### config.mk
export PLATFORM = ihp-sg13g2
export DESIGN_NAME = future_dec_key_sched_flat
export DESIGN_NICKNAME = d
export VERILOG_FILES = /design/src/rtl/future_dec_key_sched_pkg.sv /design/src/rtl/future_dec_key_sched_if.sv /design/src/rtl/future_dec_key_sched_rotl64.sv /design/src/rtl/future_dec_key_sched.sv /design/src/flat_wrapper.sv
export SDC_FILE = /design/constraint.sdc
export NUM_CORES = 1
export LEC_CHECK = 0
export BUFFER_PORTS_ARGS = -buffer_cell sg13g2_buf_2
export CAP_MARGIN = 0
export CORE_UTILIZATION = 50
export DETAILED_ROUTE_END_ITERATION = 6
export PLACE_DENSITY_LB_ADDON = 0.05
export SLEW_MARGIN = 20
export SYNTH_ARGS = -nofsm -noshare
export SYNTH_HDL_FRONTEND = slang
export SYNTH_SLANG_ARGS = --single-unit
### constraint.sdc
create_clock -name clk -period 2.8 [get_ports clk]
set_input_delay 0 -clock clk [delete_from_list [all_inputs] [get_ports clk]]
set_output_delay 0 -clock clk [all_outputs]
set_load 0.02 [all_outputs]
### src/rtl/future_dec_key_sched_pkg.sv
// Shared constants and FSM encoding for the FUTURE decryption-side key sequencer.
package future_pkg;
  localparam int FUTURE_ROUNDS = 10;
  localparam int FUTURE_ROT    = 5;
  localparam int FUTURE_HW     = 64;
  localparam int FUTURE_IDX_W  = 4;

  typedef enum logic [1:0] {
    ST_IDLE = 2'd0,
    ST_LOAD = 2'd1,
    ST_EMIT = 2'd2,
    ST_DONE = 2'd3
  } state_t;
endpackage

### src/rtl/future_dec_key_sched_if.sv
// Key-in / round-key-out handshake bundle; slave is the sequencer, master the surrounding datapath.
interface future_dec_key_sched_if
  import future_pkg::*;
#(
  parameter int HW    = FUTURE_HW,
  parameter int IDX_W = FUTURE_IDX_W
) ();
  logic [2*HW-1:0]  key_in;
  logic             key_valid;
  logic             key_ready;
  logic [HW-1:0]    rk;
  logic [IDX_W-1:0] rk_idx;
  logic             rk_valid;
  logic             rk_ready;
  logic             rk_last;
  logic             busy;

  modport master (
    output key_in, key_valid, rk_ready,
    input  key_ready, rk, rk_idx, rk_valid, rk_last, busy
  );

  modport slave (
    input  key_in, key_valid, rk_ready,
    output key_ready, rk, rk_idx, rk_valid, rk_last, busy
  );
endinterface

### src/rtl/future_dec_key_sched_rotl64.sv
// Combinational rotate-left of an HW-bit word by 0..HW-1 positions.
module future_rotl64
#(
  parameter int HW    = 64,
  parameter int AMT_W = $clog2(HW)
) (
  input  logic [HW-1:0]    din,
  input  logic [AMT_W-1:0] amt,
  output logic [HW-1:0]    dout
);
  logic [2*HW-1:0] dbl;

  // Bits shifted out of the top half re-enter from the duplicated copy below.
  assign dbl  = {din, din} << amt;
  assign dout = dbl[2*HW-1:HW];
endmodule

### src/rtl/future_dec_key_sched.sv
// Decryption-side round-key sequencer: latches K0/K1 and streams RK_ROUNDS..RK_0.
// Optional build macro FUTURE_KEY_CLEAR_EN: wipe K0/K1 once the last key is consumed.
module future_dec_key_sched
  import future_pkg::*;
#(
  parameter int ROUNDS = FUTURE_ROUNDS,
  parameter int ROT    = FUTURE_ROT,
  parameter int HW     = FUTURE_HW
) (
  input logic clk,
  input logic rst,
  future_dec_key_sched_if.slave ks
);
  localparam int AMT_W = $clog2(HW);

  if (ROT * (ROUNDS >> 1) >= HW) begin : g_bad_rot
    $error("future_dec_key_sched: ROT*(ROUNDS>>1) must be below HW");
  end
  if (ROUNDS >= (1 << FUTURE_IDX_W)) begin : g_bad_rounds
    $error("future_dec_key_sched: ROUNDS does not fit rk_idx");
  end

  state_t                  state, state_nxt;
  logic [HW-1:0]           k0, k1;
  logic [FUTURE_IDX_W-1:0] idx, rot_sel;
  logic [HW-1:0]           rot_din, rot_dout;
  logic [AMT_W-1:0]        rot_amt;
  logic                    key_acc, rk_hs, ld_en, adv_en, fin_en;

  always_ff @(posedge clk) begin
    if (rst) state <= ST_IDLE;
    else     state <= state_nxt;
  end

  always_comb begin
    state_nxt = state;
    case (state)
      ST_IDLE: if (ks.key_valid) state_nxt = ST_LOAD;
      ST_LOAD: state_nxt = ST_EMIT;
      ST_EMIT: if (ks.rk_valid && ks.rk_ready && idx == '0) state_nxt = ST_DONE;
      ST_DONE: state_nxt = ST_IDLE;
      default: state_nxt = ST_IDLE;
    endcase
  end

  always_comb begin
    ks.key_ready = (state == ST_IDLE);
    ks.busy      = (state != ST_IDLE);
    key_acc      = (state == ST_IDLE) && ks.key_valid;
    ld_en        = (state == ST_LOAD);
    rk_hs        = (state == ST_EMIT) && ks.rk_valid && ks.rk_ready;
    adv_en       = rk_hs && (idx != '0);
    fin_en       = rk_hs && (idx == '0);
  end

  // The key being prepared is RK_idx on load and RK_(idx-1) on each advance.
  assign rot_sel = ld_en ? idx : idx - 1'b1;
  assign rot_din = rot_sel[0] ? k1 : k0;
  assign rot_amt = AMT_W'(ROT * int'(rot_sel >> 1));

  future_rotl64 #(.HW(HW), .AMT_W(AMT_W)) u_rotl (
    .din  (rot_din),
    .amt  (rot_amt),
    .dout (rot_dout)
  );

  always_ff @(posedge clk) begin
    if (rst) begin
      k0          <= '0;
      k1          <= '0;
      idx         <= '0;
      ks.rk       <= '0;
      ks.rk_idx   <= '0;
      ks.rk_valid <= 1'b0;
      ks.rk_last  <= 1'b0;
    end else begin
      if (key_acc) begin
        k0  <= ks.key_in[2*HW-1:HW];
        k1  <= ks.key_in[HW-1:0];
        idx <= FUTURE_IDX_W'(ROUNDS);
      end
      if (ld_en || adv_en) begin
        idx         <= rot_sel;
        ks.rk       <= rot_dout;
        ks.rk_idx   <= rot_sel;
        ks.rk_last  <= (rot_sel == '0);
        ks.rk_valid <= 1'b1;
      end
      if (fin_en) ks.rk_valid <= 1'b0;
`ifdef FUTURE_KEY_CLEAR_EN
      if (state == ST_DONE) begin
        k0 <= '0;
        k1 <= '0;
      end
`else
`endif
    end
  end
endmodule

### src/flat_wrapper.sv
// flat-port wrapper written by rule: the top's interface ports become plain ports
module future_dec_key_sched_flat import future_pkg::*;
#(
  parameter int ROUNDS = FUTURE_ROUNDS,
  parameter int ROT    = FUTURE_ROT,
  parameter int HW     = FUTURE_HW
)
  (clk, rst, ks_key_in, ks_key_valid, ks_rk_ready, ks_key_ready, ks_rk, ks_rk_idx, ks_rk_valid, ks_rk_last, ks_busy);
  future_dec_key_sched_if #(.HW(HW)) ks_i ();
  input logic clk;
  input logic rst;
  input wire logic [$bits(ks_i.key_in)-1:0] ks_key_in;
  input wire logic [$bits(ks_i.key_valid)-1:0] ks_key_valid;
  input wire logic [$bits(ks_i.rk_ready)-1:0] ks_rk_ready;
  output wire logic [$bits(ks_i.key_ready)-1:0] ks_key_ready;
  output wire logic [$bits(ks_i.rk)-1:0] ks_rk;
  output wire logic [$bits(ks_i.rk_idx)-1:0] ks_rk_idx;
  output wire logic [$bits(ks_i.rk_valid)-1:0] ks_rk_valid;
  output wire logic [$bits(ks_i.rk_last)-1:0] ks_rk_last;
  output wire logic [$bits(ks_i.busy)-1:0] ks_busy;
  assign ks_i.key_in = ks_key_in;
  assign ks_i.key_valid = ks_key_valid;
  assign ks_i.rk_ready = ks_rk_ready;
  assign ks_key_ready = ks_i.key_ready;
  assign ks_rk = ks_i.rk;
  assign ks_rk_idx = ks_i.rk_idx;
  assign ks_rk_valid = ks_i.rk_valid;
  assign ks_rk_last = ks_i.rk_last;
  assign ks_busy = ks_i.busy;
  future_dec_key_sched #(.ROUNDS(ROUNDS), .ROT(ROT), .HW(HW)) u_core (.clk(clk), .rst(rst), .ks(ks_i));
endmodule
==> flow_summary.yaml, run 1 <==
detailed_routing:
  totalWireLength_mm: 87.8
  highest_layer: "Metal5"
  metal2_length_mm: 41.1
  metal4WireLength_mm: 7.17
  vias: 17900
  antenna_left: 0
  routed-wl-metal3_mm: 39.3
  firstDrtPassIters: 5
  drt_iter0_drc: 1464
  avgRoutedWirePerCell_um: 32.4
  viasPerCell: 6.61
  route.detailed.drc: 0
place:
  post_dp_cell_area_um2: 33500
  portBuffers: 203
  post-place-ws_ns: 0.253
  gp_congestion: 0.609
  dp_hpwl_mm: 71.5
global_routing:
  track_usage_pct: 13.9
  grt_max_degree: 9
  grt_pass1_wl_mm: 131
  grt_pass1_vias: 17700
  antenna_found_initial: 0
  grt_overflow_total: 0
die:
  core_area_um2: 61200
  fp.dieW_um: 285
  start_util_pct: 51.0
  rows: 65
  dieArea_um2: 81100
  taps: 0
  ios: 204
  die_h_um: 285
synthesis:
  netlist_instances: 2101
  yosysWarnings: 1
  synth_seq_cells: 204
  ys_seq_area_share_pct: 32.0
  synth_cell_types: 38
  synthesis.area_um2: 31200
  synth-main-ff-cell: "dfrbpq_1"
  avgSynthCellArea_um2: 14.8
run_status:
  status: "completed"
critical_path:
  critPathKind: "reg2reg"
  worstSetupEndpointType: "flop"
  path_max_fanout: 8
  arrival_ns: 2.74
  critPathRequiredTime_ns: 2.96
  cp-start-kind: "flop"
clock_network:
  cts_tree: "built"
  cts_root_buffer: "buf_8"
  cts-buffers-inserted: 31
  clock_path_buffers: 3
  clk_pin_slew_ns: 0.03
  clock_sinks: 204
  clk_latency_ns: 0.31
  ctsResizeCount: 0
  h-tree-depth: 2
final_layout:
  area_growth_pct: 18.9
  regArea_um2: 9990
  fillers: 3311
  multi_input_area_um2: 17500
  fin_nets: 2840
  post-route-util_pct: 60.6
  insertedDiodeCount: 0
  final_cell_area_um2: 37100
  layout-drive-gt1-share_pct: 10.7
  layout_commonest_cell: "nand2_1"
  final_cell_mix: "388 x nand2_1, 280 x buf_1, 224 x buf_2"
timing:
  finalMaxSlewViolations: 0
  max_slew_margin_pct: 78.8
  period_needed_ns: 2.58
  fmax_mhz: 388
  rsz0062_at_grt: "false"
  fin_ws_ns: 0.219
  fin_crit_sh_pct: 92.2
  tns_ns: 0
  skew_ns: 0.0130
  drv_fanout: 0
  setup_violations: 0
  finalHoldViolations: 0
  tightest_slew_ns: 0.530
power_and_ir_drop:
  p_leak_nw: 1710
  ir_drop_v: 0.00683
  p_per_area_nw_per_um2: 265
worst_hold_path:
  hold_class: "in2reg"
job:
  maxCapViolations: 0
## synth_stat cells (2+ instances only)
cell | instances | area share [%]
mux2_1 | 197 | 11
nor4_2 | 3 | 0.21
dfrbpq_1 | 204 | 32
mux4_1 | 51 | 6.2
xnor2_1 | 5 | 0.23
and4_1 | 5 | 0.23
nor3_1 | 43 | 1.3
nor2b_1 | 20 | 0.58
nand2b_1 | 42 | 1.2
nor2_1 | 106 | 2.5
and3_1 | 11 | 0.45
inv_1 | 80 | 1.4
nand2_1 | 388 | 9.0
inv_2 | 2 | 0.047
and2_1 | 32 | 0.93
buf_1 | 126 | 2.9
nand3b_1 | 13 | 0.53
or3_1 | 9 | 0.37
buf_16 | 6 | 0.87
buf_2 | 57 | 1.7
nand3_1 | 56 | 1.6
buf_8 | 43 | 3.3
nor2_2 | 7 | 0.24
a21oi_2 | 7 | 0.33
o21ai_1 | 97 | 2.8
nand4_1 | 18 | 0.63
a21oi_1 | 222 | 6.5
or4_1 | 6 | 0.28
nor4_1 | 8 | 0.28
buf_4 | 37 | 1.7
a21o_1 | 25 | 1.0
a221oi_1 | 96 | 4.5
nor3_2 | 4 | 0.21
a22oi_1 | 54 | 1.9
or2_1 | 18 | 0.52
## critical path, cell delays in order, from the launching register on
cell	delay (ns)
dfrbpq_1	0.30
buf_1	0.21
nand2_1	0.19
and3_1	0.14
a221oi_1	0.19
buf_1	0.18
buf_1	0.22
buf_1	0.23
mux4_1	0.30
mux2_1	0.18
nor2_1	0.06
nor2_1	0.06
a221oi_1	0.16
## metrics by stage
step,instances,total power [W],hold WS [ns]
floorplan,2304,0.00644,0.106
global placement,2542,0.00718,0.171
detailed placement,2542,0.00719,0.174
CTS,2706,0.00975,0.0905
global route,2709,0.0102,0.124
finish,2709,0.00982,0.111
## metal layers
metal   vias to the layer above  GRT usage (%)
Metal3                      878           22.2
Metal4                       25           1.54
Metal2                     8380           33.1
Metal1                     8623              -
Metal5                        -         0.0426
## power breakdown
part | total, W | switching, W | internal, W
Combinational | 0.00301 | 0.00177 | 0.00124
Clock | 0.00245 | 0.000873 | 0.00158
Sequential | 0.00435 | 0.000132 | 0.00422
Total | 0.00982 | 0.00278 | 0.00704
## worst paths after layout
path / cells past startpoint / slack, ns / from / to
max: 12 / 0.22 / u_core.idx[1]$_SDFFE_PP0P_ / u_core.ks.rk[37]$_SDFFE_PP0P_
min: 3 / 0.11 / rst / u_core.k0[40]$_SDFFE_PP0P_
max reg2reg: 12 / 0.22 / u_core.idx[1]$_SDFFE_PP0P_ / u_core.ks.rk[37]$_SDFFE_PP0P_
min reg2reg: 2 / 0.29 / u_core.ks.rk[11]$_SDFFE_PP0P_ / u_core.ks.rk[11]$_SDFFE_PP0P_
## logic make-up (layout without fill, tap and decap cells)
| kind of cell | count (synthesis) | in the layout | share of synthesized area, % |
|---|---|---|---|
| buffers and inverters | 351 | 756 | 11.9 |
| XOR/XNOR | 5 | 5 | 0.233 |
| flip-flops | 204 | 204 | 32.0 |
| multiplexers | 248 | 248 | 17.7 |
| AO/OA/AOI/OAI | 501 | 501 | 17.0 |
| other | 1 | 204 | 0.0233 |
| AND/OR/NAND/NOR | 791 | 791 | 21.1 |
## final cells by class
cell class,count,area share (%)
sequential,204,26.9
tie,204,3.99
timing repair buffer,640,17.0
multi-input combinational,1545,47.1
inverter,82,1.21
clock buffer,33,3.74
clock inverter,1,0.0293
## state kept, by name (all words and copies together) (netlist names)
signal              flops
u_core.ks.rk           64
u_core.state            2
u_core.ks.rk_idx        4
u_core.k0              64
u_core.idx              4
u_core.ks.rk_last       1
u_core.k1              64
u_core.ks.rk_valid      1
## what timing repair did
| item | 4_1_cts | 5_1_grt |
|---|---|---|
| hold buffers | 130 | 0 |
| endpoints found under the hold margin | 130 | 0 |
| setup buffers | 0 | 3 |
| endpoints found under the setup margin | 0 | 1 |
Power figures use the tool's default switching activity.
==> run 2: changes to the inputs <==
--- a/config.mk
+++ b/config.mk
@@ -7,7 +7,7 @@
 export LEC_CHECK = 0
 export BUFFER_PORTS_ARGS = -buffer_cell sg13g2_buf_2
 export CAP_MARGIN = 0
-export CORE_UTILIZATION = 50
+export CORE_UTILIZATION = 28
 export DETAILED_ROUTE_END_ITERATION = 6
 export PLACE_DENSITY_LB_ADDON = 0.05
 export SLEW_MARGIN = 20
==> run 2 against run 1 <==
Net effect:
- clock power increased by 8.6%
- cell count increased by 2.7%
- sequential share of layout area decreased by 0.60 points
- sequential cell count unchanged
- global-route usage decreased by 4.2 points
- critical path depth increased by 1
- critical endpoint is now u_core.ks.rk[9]$_SDFFE_PP0P_
==> flow_summary.yaml, run 2 (synthesis gave the netlist of run 1 again) <==
global_routing:
  grt_overflow_total: 0
  grt_pass1_vias: 18200
  grt_pass1_wl_mm: 148
  antenna_found_initial: 0
  track_usage_pct: 9.70
  grt_max_degree: 9
job:
  maxCapViolations: 0
power_and_ir_drop:
  p_comb_share_pct: 31.7
  power.internal_w: 0.00728
  p_per_area_nw_per_um2: 271
  seqPwrFrac_pct: 42.4
  ir_drop_v: 0.00475
  switchingPower_w: 0.00299
  p_clk_share_pct: 25.8
  p_leak_nw: 4630
  p_sw_share_pct: 29.1
place:
  post_dp_cell_area_um2: 34300
  gp_congestion: 0.511
  portBuffers: 203
  dp_hpwl_mm: 86.8
  place_inst: 2616
clock_network:
  cts-buffers-inserted: 31
  clk_latency_ns: 0.27
  cts_tree: "built"
  clock_path_buffers: 3
  clock_sinks: 204
  clk_pin_slew_ns: 0.03
  cts_root_buffer: "buf_16"
  h-tree-depth: 2
final_layout:
  final_cell_area_um2: 37900
  fillers: 7392
  insertedDiodeCount: 0
  final_cell_mix: "388 x nand2_1, 313 x buf_1, 258 x buf_2"
  fin_nets: 2914
  layout_commonest_cell: "nand2_1"
  area_growth_pct: 21.6
  post-route-util_pct: 34.6
  final-instance-count-excl-fill: 2783
  layout-drive-gt1-share_pct: 12.0
  reg_top3: "u_core.k0 x64, u_core.k1 x64, u_core.ks.rk x64"
critical_path:
  path_max_fanout: 8
  arrival_ns: 2.70
  critPathKind: "reg2reg"
  worstSetupEndpointType: "flop"
  critPathRequiredTime_ns: 2.92
  cp-start-kind: "flop"
detailed_routing:
  drt_iter0_drc: 1304
  metal4WireLength_mm: 3.92
  firstDrtPassIters: 7
  viasPerCell: 6.32
  antenna_left: 0
  route.detailed.drc: 0
  metal2_length_mm: 51.5
  totalWireLength_mm: 103
  vias: 17600
  routed-wl-metal3_mm: 47.8
  avgRoutedWirePerCell_um: 37.1
worst_hold_path:
  hold_class: "in2reg"
timing:
  finalHoldViolations: 0
  period_needed_ns: 2.58
  hold_slack_ns: 0.0649
  drv_fanout: 0
  fin_crit_sh_pct: 92.1
  tightest_slew_ns: 0.391
  fmax_mhz: 388
  setup_violations: 0
  finalMaxSlewViolations: 0
  skew_ns: 0.0140
  max_slew_margin_pct: 84.4
die:
  start_util_pct: 28.5
  rows: 87
  dieArea_um2: 136000
  fp.dieW_um: 369
  core_area_um2: 110000
  taps: 0
  die_h_um: 369
  ios: 204
run_status:
  status: "completed"
## run 2: power groups by stage
stage	registers [W]	clock network, W	logic, W
final	0.00436	0.00266	0.00326
after global routing	0.00439	0.00281	0.00353
after CTS	0.00437	0.00270	0.00323
after detailed placement	0.00440	0	0.00311
after global placement	0.00440	0	0.00312
after floorplan	0.00436	0	0.00208
## run 2: final cells by class
| cell class | count | area (um^2) | area share [%] |
|---|---|---|---|
| tie cells | 204 | 1480 | 3.90 |
| clock buffers | 33 | 1500 | 3.95 |
| flip-flops and latches | 204 | 9990 | 26.3 |
| multi-input cells | 1545 | 17500 | 46.1 |
| repair buffers | 714 | 7000 | 18.5 |
| clock inverters | 1 | 10.9 | 0.0287 |
| inverters | 82 | 450 | 1.19 |
## run 2: final timing paths
kind | start | endpoint | slack, ns | cells after the start
max reg2reg | u_core.idx[0]$_SDFFE_PP0P_ | u_core.ks.rk[9]$_SDFFE_PP0P_ | 0.22 | 13
max | u_core.idx[0]$_SDFFE_PP0P_ | u_core.ks.rk[9]$_SDFFE_PP0P_ | 0.22 | 13
min | ks_rk_ready | u_core.ks.rk_valid$_SDFFE_PP0P_ | 0.06 | 4
min reg2reg | u_core.ks.rk[15]$_SDFFE_PP0P_ | u_core.ks.rk[15]$_SDFFE_PP0P_ | 0.28 | 2
## run 2: worst max-delay path, stage by stage, from the launching register on
cell,delay [ns]
dfrbpq_1,0.26
buf_1,0.19
buf_1,0.16
buf_1,0.20
mux2_1,0.21
nor2b_1,0.08
a221oi_1,0.19
nand2_1,0.30
and2_1,0.13
a221oi_1,0.18
buf_1,0.19
nor3_1,0.06
a221oi_1,0.15
a221oi_1,0.13
## run 2: metal layers
layer	global-route usage, %	up-vias	part of all wire (%)
Metal5	0	-	0.050
Metal2	23.1	8324	50
Metal3	16.2	496	46
Metal1	-	8763	-
Metal4	0.127	7	3.8
## run 2: through the flow
step	setup TNS, ns	setup slack [ns]	power, W
3_3_place_gp	0	0.174	0.00752
4_1_cts	0	0.142	0.0103
6_report	0	0.221	0.0103
2_1_floorplan	0	0.962	0.00644
3_5_place_dp	0	0.175	0.00751
5_1_grt	-0.0234	-0.0234	0.0107
## run 2: what timing repair did
| action | CTS | global route |
|---|---|---|
| setup buffers | 0 | 4 |
| endpoints found under the setup margin | 0 | 17 |
| endpoints found under the hold margin | 129 | 0 |
| gates resized for setup | 0 | 6 |
| hold buffers | 129 | 0 |
==> run 3: changes to the inputs <==
--- a/config.mk
+++ b/config.mk
@@ -7,7 +7,7 @@
 export LEC_CHECK = 0
 export BUFFER_PORTS_ARGS = -buffer_cell sg13g2_buf_2
 export CAP_MARGIN = 0
-export CORE_UTILIZATION = 28
+export CORE_UTILIZATION = 66
 export DETAILED_ROUTE_END_ITERATION = 6
 export PLACE_DENSITY_LB_ADDON = 0.05
 export SLEW_MARGIN = 20
==> run 3 against run 2 <==
Net effect:
- sequential cell count did not move
- maximum frequency fell by 5.4%
- worst setup slack got worse by 0.15 ns
- via count rose by 5.7%
- hold slack improved by 0.18 ns
==> flow_summary.yaml, run 3 (synthesis gave the netlist of run 1 again) <==
power_and_ir_drop:
  p_per_area_nw_per_um2: 266
  total_power_w: 0.00984
  ir_drop_v: 0.00898
  p_leak_nw: 859
timing:
  fin_ws_ns: 0.0747
  rsz0062_at_grt: "false"
  fmax_mhz: 367
  drv_fanout: 0
  max_slew_margin_pct: 80.0
  skew_ns: 0.0110
  hold_slack_ns: 0.244
  tightest_slew_ns: 0.502
  finalHoldViolations: 0
  finalMaxSlewViolations: 0
  period_needed_ns: 2.73
  fin_crit_sh_pct: 97.3
  tns_ns: 0
  setup_violations: 0
die:
  ios: 204
  start_util_pct: 66.7
  core_area_um2: 46700
  die_h_um: 252
  dieArea_um2: 63700
  rows: 57
  fp.dieW_um: 252
  taps: 0
final_layout:
  final_cell_area_um2: 37100
  insertedDiodeCount: 0
  layout_commonest_cell: "nand2_1"
  layout-drive-gt1-share_pct: 11.0
  fin_nets: 2833
  area_growth_pct: 18.8
  final_cell_mix: "388 x nand2_1, 264 x buf_1, 234 x buf_2"
  reg_top3: "u_core.k0 x64, u_core.k1 x64, u_core.ks.rk x64"
critical_path:
  critPathRequiredTime_ns: 2.96
  cp_slowest_cell: "nor3_1"
  critPathKind: "reg2reg"
  crit_path_cell_trace: "nor2b_2 -> buf_1 -> buf_1 -> buf_1 -> nand2_1 -> and4_1 -> nor3_1 -> mux2_1 -> mux2_1 -> mux2_1 -> a221oi_1 -> a221oi_1"
  cp-start-kind: "flop"
  arrival_ns: 2.89
  worstSetupEndpointType: "flop"
  slowest_delay_ns: 0.28
  path_max_fanout: 8
detailed_routing:
  firstDrtPassIters: 5
  route.detailed.drc: 0
  metal2_length_mm: 38.6
  drt_iter0_drc: 1986
  metal4WireLength_mm: 11.9
  antenna_left: 0
  routed-wl-metal3_mm: 36.7
  totalWireLength_mm: 87.7
  vias: 18600
  avgRoutedWirePerCell_um: 32.5
  viasPerCell: 6.88
global_routing:
  grt_max_degree: 9
  antenna_found_initial: 0
  grt_pass1_vias: 18000
  track_usage_pct: 17.7
  grt_overflow_total: 0
  grt_pass1_wl_mm: 132
clock_network:
  h-tree-depth: 2
  clk_latency_ns: 0.31
  clk_pin_slew_ns: 0.03
  cts-buffers-inserted: 31
  ctsResizeCount: 0
  clock_sinks: 204
  cts_root_buffer: "buf_8"
  clock_path_buffers: 3
  cts_tree: "built"
place:
  post_dp_cell_area_um2: 33500
  portBuffers: 203
  post-place-ws_ns: 0.222
  dp_hpwl_mm: 68.9
  gp_congestion: 0.703
run_status:
  status: "completed"
job:
  maxCapViolations: 0
worst_hold_path:
  hold_class: "in2reg"
[run 3: power breakdown]
group | switching [W] | total (W) | internal, W
combinational | 0.00179 | 0.00304 | 0.00124
sequential | 0.000136 | 0.00436 | 0.00422
clock | 0.000867 | 0.00244 | 0.00158
total | 0.00280 | 0.00984 | 0.00704
[run 3: layer usage]
metal	GRT usage, %	vias up	part of all wire (%)
Metal1	-	8599	-
Metal2	42.9	8519	44
Metal3	26.2	1403	42
Metal4	3.65	80	14
Metal5	0.0483	-	0.57
[run 3: layout make-up]
cell class	instances	area, um^2
clock inverter	1	10.9
sequential	204	9990
timing repair buffer	633	6250
inverter	82	450
tie	204	1480
multi-input combinational	1545	17500
clock buffer	33	1390
fill	1943	9700
[run 3: through the flow]
stage | std cells | util, %
floorplan | 2304 | -
detailed placement | 2533 | 71.6
global placement | 2533 | 71.6
global route | 2702 | 79.3
finish | 2702 | 79.3
CTS | 2699 | 79.2
[run 3: final timing paths]
kind / startpoint / to / slack [ns] / cells past startpoint
worst max-delay path: u_core.state[0]$_SDFFE_PP0P_ / u_core.ks.rk[38]$_SDFFE_PP0P_ / 0.07 / 12
worst min-delay path: ks_key_in[18] / u_core.k1[18]$_SDFFE_PP0P_ / 0.24 / 4
worst max register to register: u_core.state[0]$_SDFFE_PP0P_ / u_core.ks.rk[38]$_SDFFE_PP0P_ / 0.07 / 12
worst min register to register: u_core.ks.rk[25]$_SDFFE_PP0P_ / u_core.ks.rk[25]$_SDFFE_PP0P_ / 0.29 / 2
[run 3: what timing repair did]
action                                  CTS  global route
hold buffers                            132             0
endpoints found under the setup margin    0             1
setup buffers                             0             3
endpoints found under the hold margin   133             0
[run 3: critical path: cells and delay by family, from the launching register on]
family / cells / cell delay [ns]
AND/OR/NAND/NOR: 4 / 0.81
flip-flops: 1 / 0.23
multiplexers: 3 / 0.55
buffers and inverters: 3 / 0.69
AO/OA/AOI/OAI: 2 / 0.29
